**config.mk**
```make
export PLATFORM = ihp-sg13g2
export DESIGN_NAME = spi_to_axis_bridge
export DESIGN_NICKNAME = d
export VERILOG_FILES = /design/src/rtl/spi_to_axis_bridge_packer.sv /design/src/rtl/spi_to_axis_bridge.sv
export SDC_FILE = /design/constraint.sdc
export NUM_CORES = 1
export LEC_CHECK = 0
export CAP_MARGIN = 20
export CORE_MARGIN = 20
export CORE_UTILIZATION = 50
export CTS_CLUSTER_SIZE = 6
export DETAILED_ROUTE_END_ITERATION = 10
export DONT_BUFFER_PORTS = 1
export PLACE_DENSITY_LB_ADDON = 0.2
export SLEW_MARGIN = 20
export SYNTH_ARGS = -nofsm -noshare
export SYNTH_HDL_FRONTEND = slang
export SYNTH_SLANG_ARGS = --single-unit
```
**constraint.sdc**
```tcl
create_clock -name clk -period 1.7 [get_ports clk]
set_clock_uncertainty 0.2 [all_clocks]
set_input_delay 0.255 -clock clk [delete_from_list [all_inputs] [get_ports clk]]
set_output_delay 0.255 -clock clk [all_outputs]
set_load 0.02 [all_outputs]
```
**src/rtl/spi_to_axis_bridge_packer.sv**
```systemverilog
`default_nettype none
// ============================================================================
// Module      : byte_frame_packer
// Description : Collects NUM_BYTES strobed bytes into one frame, first byte in
//               the MSBs. Flags the strobe that completes a frame and presents
//               the completed frame (including that byte) combinationally.
// Revision    : 1.0 - initial release
// ============================================================================
module byte_frame_packer #(
    parameter int NUM_BYTES = 13,
    parameter int BYTE_W    = 8,
    localparam int TDATA_W  = NUM_BYTES * BYTE_W
) (
    input  logic               clk,
    input  logic               reset,
    input  logic               i_valid,
    input  logic [BYTE_W-1:0]  i_data,
    output logic               o_frame_done,
    output logic [TDATA_W-1:0] o_frame_data
);

    localparam int               c_CNT_W    = $clog2(NUM_BYTES);
    localparam logic [c_CNT_W-1:0] c_LAST_IDX = c_CNT_W'(NUM_BYTES - 1);

    // Only the older NUM_BYTES-1 bytes need storage; the newest byte comes
    // straight from the input when the frame completes.
    logic [TDATA_W-BYTE_W-1:0] r_shift;
    logic [c_CNT_W-1:0]        r_count;
    logic [TDATA_W-1:0]        w_next_shift;
    logic                      w_last;

    assign w_next_shift = {r_shift, i_data};
    assign w_last       = (r_count == c_LAST_IDX);

    assign o_frame_done = i_valid && w_last;
    assign o_frame_data = w_next_shift;

    // Shift in one byte per strobe and wrap the byte counter at frame end.
    always_ff @(posedge clk or negedge reset) begin
        if (!reset) begin
            r_shift <= '0;
            r_count <= '0;
        end else if (i_valid) begin
            r_shift <= w_next_shift[TDATA_W-BYTE_W-1:0];
            r_count <= w_last ? '0 : r_count + c_CNT_W'(1);
        end
    end

endmodule
`default_nettype wire

```
**src/rtl/spi_to_axis_bridge.sv**
```systemverilog
`default_nettype none
// ============================================================================
// Module      : spi_to_axis_bridge
// Description : Packs a burst of SPI read bytes into one wide AXI4-Stream
//               beat. Assembly is double-buffered from the output register so
//               the next frame is collected while a beat waits for TREADY.
//               Frames completing while the output slot is held are dropped.
// Revision    : 1.0 - initial release
// ============================================================================
module spi_to_axis_bridge #(
    parameter int NUM_BYTES = 13,
    parameter int BYTE_W    = 8,
    localparam int TDATA_W  = NUM_BYTES * BYTE_W
) (
    input  logic               clk,
    input  logic               reset,
    input  logic               read_ready,
    input  logic [BYTE_W-1:0]  read_data,
    input  logic               TREADY,
    output logic               TVALID,
    output logic [TDATA_W-1:0] TDATA
);

    logic               w_frame_done;
    logic [TDATA_W-1:0] w_frame_data;
    logic               w_slot_free;
    logic               r_tvalid;
    logic [TDATA_W-1:0] r_tdata;

    byte_frame_packer #(
        .NUM_BYTES (NUM_BYTES),
        .BYTE_W    (BYTE_W)
    ) u_packer (
        .clk          (clk),
        .reset        (reset),
        .i_valid      (read_ready),
        .i_data       (read_data),
        .o_frame_done (w_frame_done),
        .o_frame_data (w_frame_data)
    );

    // The slot can take a new frame if empty or being drained this cycle.
    assign w_slot_free = !r_tvalid || TREADY;

    // AXIS output register: load on frame completion when free, else drain.
    always_ff @(posedge clk or negedge reset) begin
        if (!reset) begin
            r_tvalid <= 1'b0;
            r_tdata  <= '0;
        end else if (w_frame_done && w_slot_free) begin
            r_tvalid <= 1'b1;
            r_tdata  <= w_frame_data;
        end else if (r_tvalid && TREADY) begin
            r_tvalid <= 1'b0;
        end
    end

    assign TVALID = r_tvalid;
    assign TDATA  = r_tdata;

endmodule
`default_nettype wire

```
[After elaboration in Yosys (flattened, before gate mapping)]
Index checks and enable logic that the tools add are counted.
Storage, ports and cells
  bits in read-only memories: 0
  flip-flop bits (word level): 205
  bits in latches: 0
  memory bits (writable): 0
  memories: 0
  bits of input ports: 12
Operators by class
  shifts and indexed selects: 0
  bitwise operators: 0
  equal/unequal tests: 1
  add/sub/neg operators: 1
  div/mod/pow operators: 0
  mux-type cells: 3
  multipliers: 0
  magnitude comparators: 0
  reduce and logical (&&, ||, !) cells: 6
Operator list (count)
  4-bit by 1-bit adder with 4-bit output (second input constant): 1
  4-bit equality test (second input constant): 1
  4-bit two-way mux: 1
  1-bit logical AND: 3
  1-bit two-way mux: 2
  2-bit nonzero test: 1
  1-bit zero test: 1
  1-bit logical OR: 1

[Depth between registers and ports, before layout]
Gate-level depths: netlist of the first run.
  depth after elaboration: 4
  depth in mapped cells: 7

[Hierarchy]
A second synthesis of the first run with hierarchy kept.
Second synthesis, totals
  cell total of the unflattened synthesis: 461
  area, all modules: 14678.5 um^2
Modules (own cells, without submodules)
  spi_to_axis_bridge: area each 7508.0 um^2, cells an instance 224, instances 1
  byte_frame_packer: area each 7170.5 um^2, cells an instance 237, instances 1

[Least setup slack after synthesis of the first run]
OpenSTA, ideal clock, no wires.
  kind: register to register
  start: reg u_packer.r_count[1]
  end: reg r_tdata[28], in the netlist TDATA[28]
  required time: 1.378 ns
  clock period less this slack: 1.301 ns
  stages on the path, launching flop included: 8
  arrival: 0.978 ns
  path slack: 0.399 ns
  cell sequence: dfrbpq_1 > buf_16 > nand2b_2 > nor4_2 > buf_8 > buf_16 > buf_16 > mux2_1
Between the ends
  cells in the longest elaborated chain, start to end: 3
RTL lines
  start: declaration: RTL line spi_to_axis_bridge_packer.sv:28  | logic [c_CNT_W-1:0] r_count;
  start signal: assignment: RTL line spi_to_axis_bridge_packer.sv:45  | r_count <= w_last ? '0 : r_count + c_CNT_W'(1);
  4-bit equality test: RTL line spi_to_axis_bridge_packer.sv:33  | assign w_last = (r_count == c_LAST_IDX);
  1-bit logical AND: RTL line spi_to_axis_bridge_packer.sv:35  | assign o_frame_done = i_valid && w_last;
  1-bit logical AND: RTL line spi_to_axis_bridge.sv:50  | end else if (w_frame_done && w_slot_free) begin
  end signal: assignment: RTL line spi_to_axis_bridge.sv:52  | r_tdata <= w_frame_data;
  end: declaration: RTL line spi_to_axis_bridge.sv:28  | logic [TDATA_W-1:0] r_tdata;
Every way passes these cells.
A chain may end at the register's enable or synchronous reset.

[Final worst setup path of the first run]
  start: in read_ready
  end: reg u_packer.r_shift[34]
RTL lines
  start: declaration: RTL line spi_to_axis_bridge.sv:17  | input logic read_ready,
  end signal: assignment: RTL line spi_to_axis_bridge_packer.sv:44  | r_shift <= w_next_shift[TDATA_W-BYTE_W-1:0];
  end: declaration: RTL line spi_to_axis_bridge_packer.sv:27  | logic [TDATA_W-BYTE_W-1:0] r_shift;
No word-level cell between the ends.

==> results.cfg, run 1 <==
[status]
outcome = finished, violations left
violations = negative hold slack

[power_and_ir_drop]
leakagePower_nw = 880
max-vdd-ir-drop_uv = 4520
powerDensity_nw_per_um2 = 1030

[critical_path]
path_buf_inv = 5
path_delay_family = buffers and inverters
cp-start-kind = input pin
slowest_delay_ns = 0.36
startpoint = read_ready
end_kind = register
path_cells = dlygate4sd3_1 > buf_1 > buf_1 > buf_2 > buf_2 > mux2_1
regToRegStartpoint = u_packer.r_count[1]
path_class = in2reg
cp.arrival_ns = 1.55
critPathMaxFanout = 10
critPathRequiredTime_ns = 1.67
cpMaxStageDelayCell = dlygate4sd3_1

[floorplan]
die_area_sq_um = 44200
ioPinCount = 117
placementRows = 44
start_util = 0.512
fp.dieH_um = 210
die_w_um = 210
core_sq_um = 28300
well_tap_count = 0

[synth]
syn_area_sq_um = 14500
synth-seq-cells = 205
synth_area_leaders = dfrbpq_1 (69%), mux2_1 (25%), buf_16 (2.5%), buf_8 (0.81%), mux2_2 (0.55%)
syn_nets = 464
synth.top_cell.area_share = 0.693
yosys_warnings = 1
avgSynthCellArea_sq_um = 32.0
synth_top_area_cell = dfrbpq_1
ys_seq_area_frac = 0.693
synth_cell_types = 19
netlist_instances = 452

[finish]
layout_commonest_cell = dfrbpq_1
register_area_sq_um = 10000
mostFrequentLayoutCells = dfrbpq_1 (205), mux2_1 (197), buf_16 (40), buf_1 (28), dlygate4sd3_1 (21)
fillerInstances = 1271
drive_above_1_share = 0.128
antennaDiodeCount = 0
num-nets-final = 548
postLayoutCoreUtil = 0.591
multi_input_area_sq_um = 3860
synthToLayoutAreaGrowth_pct = 15.2

[route]
via_per_inst = 6.96
drc = 0
avgRoutedWirePerCell_um = 41.0
finalWirelength_mm = 22.2
drtAntennaViolNets = 0
routed-via-count = 3765
first_pass_iters = 4
drt_iter0_drc = 130

[global_routing]
grt_first_pass_wirelength_mm = 33.3
antenna_found_initial = 0
grt_max_degree = 177
grt.overflow.total = 0
grt_use_total = 0.0661
grt_pass1_vias = 4151

[hold_path]
worstHoldPathType = in2async

[timing]
slew_viol_final = 0
setup_viol = 0
max_clock_freq_mhz = 634
finalCritPeriodShare = 0.928
rsz0062_at_grt = false
fin_crit_ns = 1.58
drv_fanout = 0
whs_ns = -0.0894
tightest_slew_ns = 0.280
relSlewSlack = 0.889
hold_viol = 42
tns_ns = 0

[placed_design]
dpl.hpwl_mm = 13.4
gp_congestion = 0.538
portBuffers = 0

[clock_tree]
clock_sinks = 205
root_buffer = buf_8
cts_buffers = 44
clk_pin_slew_worst_paths_ns = 0.02
cts_setup_buffers = 0
insertion_delay_ns = 0.29
cts_tree = done
htree_levels = 3
clockBufferDepth = 3

[flow_run]
max_cap_viol_count = 0
kinds of logic (layout without fill, tap and decap cells):
family          after synthesis  in the layout  share of synthesized area
xor+xnor                      1              1                    0.00100
flops                       205            205                      0.693
compound gates                7              7                    0.00476
buf+inv                      26            115                     0.0400
mux                         201            201                      0.252
simple gates                 12             12                    0.00852
power by group:
part / internal [mW] / switching (mW)
combinational: 1.02 / 0.318
sequential: 9.02 / 1.53
clock: 3.79 / 1.56
per-layer routing:
metal / routed length, um / track usage / share of wire / up-vias
Metal5: 0 / 0 / 0 / -
Metal4: 116 / 0 / 0.0052 / 0
Metal3: 10200 / 0.105 / 0.46 / 14
Metal2: 11900 / 0.166 / 0.54 / 1798
Metal1: - / - / - / 1953
cells in the mapped netlist:
library cell  instances
buf_1                 7
a221oi_1              1
nand2b_2              1
buf_16                8
nor4_2                1
buf_2                 4
nand2b_1              1
o21ai_1               3
mux2_1              197
buf_8                 5
nand3_1               1
and2_1                2
xnor2_1               1
dfrbpq_1            205
mux2_2                4
inv_1                 2
nor2b_1               4
a21oi_1               3
nand2_1               2
through the flow:
stage	std cells	worst slack (ns)	power (mW)	area [sq um]
global placement	450	0.187	11.9	14200
finish	541	0.123	17.2	16700
global route	541	0.0481	17.9	16700
floorplan	452	0.399	11.4	14500
CTS	521	0.0151	17.4	16500
detailed placement	450	0.118	11.9	14200
sequential cells by signal (all words and copies together) (netlist names):
signal / cells
u_packer.r_shift: 96
TVALID: 1
TDATA: 104
u_packer.r_count: 4
worst paths after layout:
| kind | end | cells past startpoint | slack [ns] |
|---|---|---|---|
| worst max-delay path | u_packer.r_shift[34] | 6 | 0.12 |
| worst min-delay path | u_packer.r_shift[46] | 0 | -0.09 |
| worst max register to register | TDATA[82] | 6 | 0.23 |
| worst min register to register | TDATA[103] | 1 | 0.11 |
| max in group asynchronous | TDATA[29] | 3 | 0.47 |
| min in group clk | TDATA[103] | 1 | 0.11 |
repair_timing:
action,4_1_cts,5_1_grt
endpoints found under the setup margin,0,8
resized for setup,0,2
hold endpoints to repair,51,3
hold buffers,20,1
final cells by class:
cell class              count  area share
flip-flops and latches    205       0.602
multi-input cells         221       0.231
clock buffers              49       0.121
repair buffers             62      0.0439
clock inverters             2    0.000978
inverters                   2    0.000652
(Power assumes the default switching activity.)
==> run 2, diff against run 1 <==
--- a/config.mk
+++ b/config.mk
@@ -11,7 +11,7 @@
 export CTS_CLUSTER_SIZE = 6
 export DETAILED_ROUTE_END_ITERATION = 10
 export DONT_BUFFER_PORTS = 1
-export PLACE_DENSITY_LB_ADDON = 0.2
+export PLACE_DENSITY = 0.67
 export SLEW_MARGIN = 20
 export SYNTH_ARGS = -nofsm -noshare
 export SYNTH_HDL_FRONTEND = slang
==> results.cfg, run 2 (synthesis results as in run 1) <==
[critical_path]
rrSetupSlack_ns = 0.20
critPathRequiredTime_ns = 1.67
path_buf_inv = 2
path_cells = nand2b_2 > nor4_2 > buf_2 > buf_1 > mux2_1
end_kind = register
regToRegStartpoint = u_packer.r_count[1]
cpMaxStageDelayCell = buf_1
critPathMaxFanout = 8
path_delay_family = buffers and inverters
path_class = reg2reg
r2r-end = TDATA[40]
cp.arrival_ns = 1.47
cp-start-kind = register
slowest_delay_ns = 0.23
r2r_cells = 5

[route]
wl_metal2_mm = 11.5
drc = 0
avgRoutedWirePerCell_um = 40.6
wl_metal3_mm = 9.31
routed-via-count = 3598
wl_metal4_um = 225
drt_iter0_drc = 176
finalWirelength_mm = 21.0
drtAntennaViolNets = 0
via_per_inst = 6.95
first_pass_iters = 4

[clock_tree]
cts_buffers = 44
clockBufferDepth = 3
ctsResizeCount = 0
insertion_delay_ns = 0.29
cts_setup_buffers = 0
htree_levels = 3
clk_pin_slew_worst_paths_ns = 0.02
root_buffer = buf_8
clock_sinks = 205
cts_hold_buf = 13
cts_tree = done

[power_and_ir_drop]
switching_share = 0.196
finalPower_mw = 17.2
leakagePower_nw = 895
p_clk_frac = 0.311
p_switching_mw = 3.37
p_int_mw = 13.8
powerDensity_nw_per_um2 = 1050
max-vdd-ir-drop_uv = 6180
pwr-share-comb = 0.074
p_seq_frac = 0.614

[finish]
multi_input_area_sq_um = 3860
instances_no_fill = 518
drive_above_1_share = 0.129
synthToLayoutAreaGrowth_pct = 13.5
antennaDiodeCount = 0
num-nets-final = 525
layout_commonest_cell = dfrbpq_1
fillerInstances = 1254
mostFrequentLayoutCells = dfrbpq_1 (205), mux2_1 (197), buf_16 (40), dlygate4sd3_1 (15), buf_1 (13)
register_area_sq_um = 10000
largest_register_ffs = 104

[placed_design]
gp_congestion = 0.535
preCtsSetupSlack_ns = 0.0511
portBuffers = 0
dp.cells = 450
dpl.hpwl_mm = 13.7

[global_routing]
grt.overflow.total = 0
grt_pass1_vias = 4017
grt_first_pass_wirelength_mm = 31.8
grt_max_degree = 198
grt_use_total = 0.0634
antenna_found_initial = 0

[floorplan]
well_tap_count = 0
die_w_um = 210
fp.dieH_um = 210
start_util = 0.512
placementRows = 44
ioPinCount = 117
die_area_sq_um = 44200
core_sq_um = 28300

[timing]
finalCritPeriodShare = 0.884
tns_ns = 0
fin_crit_ns = 1.50
tightest_slew_ns = 0.347
drv_fanout = 1
setup_viol = 0
max_clock_freq_mhz = 665
slew_viol_final = 0
hold_viol = 84
whs_ns = -0.0984
rsz0062_at_grt = false
setup_ws_ns = 0.197
relSlewSlack = 0.862

[status]
violations = negative hold slack, max-fanout violations
outcome = finished, violations left

[hold_path]
worstHoldPathType = in2async

[flow_run]
max_cap_viol_count = 0
==> run 2: metrics by stage <==
stage,utilization,cell area [sq um]
floorplan,-,14500
global placement,0.500,14100
detailed placement,0.500,14100
CTS,0.580,16400
global route,0.581,16400
finish,0.581,16400
==> run 2: worst max path at each step <==
stage / start / endpoint / slack, ns / cells after the start
finish: u_packer.r_count[1] / TDATA[40] / 0.20 / 5
global route: u_packer.r_count[1] / TDATA[40] / 0.10 / 5
CTS: u_packer.r_count[1] / TDATA[40] / 0.18 / 5
detailed placement: read_ready / TDATA[40] / 0.05 / 5
global placement: read_ready / TDATA[54] / 0.12 / 5
floorplan: u_packer.r_count[1] / TDATA[28] / 0.40 / 7
==> run 2: per-layer routing <==
layer | GRT usage | share of wire
Metal2 | 0.159 | 0.55
Metal3 | 0.0995 | 0.44
Metal4 | 0.00199 | 0.011
Metal5 | 0 | 0
==> run 2: power groups by stage <==
stage	Combinational [mW]	Clock (mW)	Sequential [mW]
floorplan	1.27	0	10.1
global placement	1.20	0	10.7
detailed placement	1.26	0	10.7
CTS	1.28	5.40	10.6
global route	1.40	5.59	10.8
finish	1.28	5.35	10.6
==> run 2: worst register-to-register path, delay by kind of cell, from the launching register on <==
family        cells  stage delay (ns)
mux               1             0.21
buf+inv           2             0.42
flops             1             0.22
simple gates      2             0.33
==> run 2: cell type report <==
| cell class | count | area share |
|---|---|---|
| multi-input combinational | 221 | 0.235 |
| inverter | 2 | 0.000663 |
| timing repair buffer | 39 | 0.0288 |
| clock buffer | 49 | 0.123 |
| sequential | 205 | 0.611 |
| clock inverter | 2 | 0.000994 |
==> run 3, diff against run 2 <==
--- a/config.mk
+++ b/config.mk
@@ -11,7 +11,7 @@
 export CTS_CLUSTER_SIZE = 6
 export DETAILED_ROUTE_END_ITERATION = 10
 export DONT_BUFFER_PORTS = 1
-export PLACE_DENSITY = 0.67
+export PLACE_DENSITY_LB_ADDON = 0.12
 export SLEW_MARGIN = 20
 export SYNTH_ARGS = -nofsm -noshare
 export SYNTH_HDL_FRONTEND = slang
==> results.cfg, run 3 (synthesis results as in run 1) <==
[status]
outcome = finished, violations left
violations = negative hold slack

[finish]
largest_register_ffs = 104
postLayoutCoreUtil = 0.588
antennaDiodeCount = 0
layout_commonest_cell = dfrbpq_1
synthToLayoutAreaGrowth_pct = 14.7
mostFrequentLayoutCells = dfrbpq_1 (205), mux2_1 (197), buf_16 (40), buf_1 (25), dlygate4sd3_1 (24)
instances_no_fill = 537
drive_above_1_share = 0.121
fillerInstances = 1247
num-nets-final = 544

[global_routing]
grtUsagemetal3 = 0.110
gr-max-usage-layer = Metal2
grt_use_total = 0.0665
grt_pass1_vias = 4098
grt_max_degree = 197
grt.overflow.total = 0
antenna_found_initial = 0
use_metal4 = 0.00180
use_metal2 = 0.160
grt_first_pass_wirelength_mm = 33.1

[timing]
relSlewSlack = 0.896
finalCritPeriodShare = 0.934
slew_viol_final = 0
setup_viol = 0
tns_ns = 0
max_clock_freq_mhz = 630
tightest_slew_ns = 0.262
whs_ns = -0.0988
drv_fanout = 0
hold_viol = 140
fin_crit_ns = 1.59
rsz0062_at_grt = false

[route]
drt_iter0_drc = 174
first_pass_iters = 4
drtAntennaViolNets = 0
avgRoutedWirePerCell_um = 41.5
finalWirelength_mm = 22.3
drc = 0
routed-via-count = 3677
via_per_inst = 6.85

[power_and_ir_drop]
powerDensity_nw_per_um2 = 1040
p_clk_frac = 0.312
p_seq_frac = 0.610
switching_share = 0.197
p_switching_mw = 3.41
p_int_mw = 13.8
leakagePower_nw = 888
pwr-share-comb = 0.078
max-vdd-ir-drop_uv = 4980

[placed_design]
dp.cells = 449
gp_congestion = 0.523
dpl.hpwl_mm = 13.7
portBuffers = 0

[floorplan]
well_tap_count = 0
die_w_um = 210
fp.dieH_um = 210
core_sq_um = 28300
start_util = 0.512
placementRows = 44
die_area_sq_um = 44200
ioPinCount = 117

[critical_path]
path_class = in2reg
end_kind = register
cp.arrival_ns = 1.57
critPathRequiredTime_ns = 1.68
critPathMaxFanout = 13
cp-start-kind = input pin

[clock_tree]
htree_levels = 3
insertion_delay_ns = 0.30
clock_sinks = 205
clk_pin_slew_worst_paths_ns = 0.02
cts_tree = done
cts_setup_buffers = 0
cts_buffers = 44
clockBufferDepth = 3
root_buffer = buf_8

[hold_path]
worstHoldPathType = in2async

[flow_run]
max_cap_viol_count = 0
==> run 3: path summary, 6_finish.rpt <==
check                                     start              endpoint  slack (ns)  cells after the start
hold reg to reg            u_packer.r_shift[89]             TDATA[97]        0.11                      1
hold / removal                            reset  u_packer.r_shift[39]        -0.1                      0
setup reg to reg            u_packer.r_count[1]             TDATA[43]        0.18                      5
min in group clk           u_packer.r_shift[89]             TDATA[97]        0.11                      1
max in group asynchronous                 reset             TDATA[41]        0.82                      1
setup / recovery                     read_ready  u_packer.r_shift[79]        0.11                      5
==> run 3: worst max-delay path, cell delays in order <==
cell and delay (ns):
dlygate4sd3_1 0.47, buf_2 0.21, buf_2 0.19, buf_1 0.24, mux2_1 0.20
==> run 3: power groups by stage <==
stage / logic [mW] / clock network [mW] / registers [mW]
finish: 1.34 / 5.38 / 10.5
floorplan: 1.27 / 0 / 10.1
detailed placement: 1.25 / 0 / 10.7
CTS: 1.35 / 5.43 / 10.6
global placement: 1.19 / 0 / 10.7
global route: 1.47 / 5.62 / 10.8
==> run 3: what timing repair did <==
item | in CTS | in global routing
resized for setup | 0 | 4
endpoints found under the setup margin | 0 | 22
hold buffers | 24 | 0
hold endpoints to repair | 57 | 0
==> run 3: per-layer routing <==
metal	vias up	wire length, um
Metal2	1712	11800
Metal1	1945	-
Metal5	-	0
Metal4	0	238
Metal3	20	10200
==> run 3: layout make-up <==
| cell class | count | area, sq um | share of cell area |
|---|---|---|---|
| repair buffers | 58 | 655 | 0.0394 |
| clock buffers | 49 | 2030 | 0.122 |
| multi-input cells | 221 | 3860 | 0.232 |
| inverters | 2 | 10.9 | 0.000655 |
| clock inverters | 2 | 16.3 | 0.000983 |
| flip-flops and latches | 205 | 10000 | 0.605 |
==> run 3: per-stage QoR <==
step / area, sq um / worst slack, ns / hold WS, ns / total power [mW]
6_report: 16600 / 0.112 / -0.0988 / 17.2
5_1_grt: 16600 / 0.0241 / 0.0110 / 17.9
4_1_cts: 16500 / 0.0214 / 0.0286 / 17.4
3_5_place_dp: 14100 / 0.0799 / 0.109 / 11.9
3_3_place_gp: 14100 / 0.129 / 0.107 / 11.9
2_1_floorplan: 14500 / 0.399 / 0.0967 / 11.4
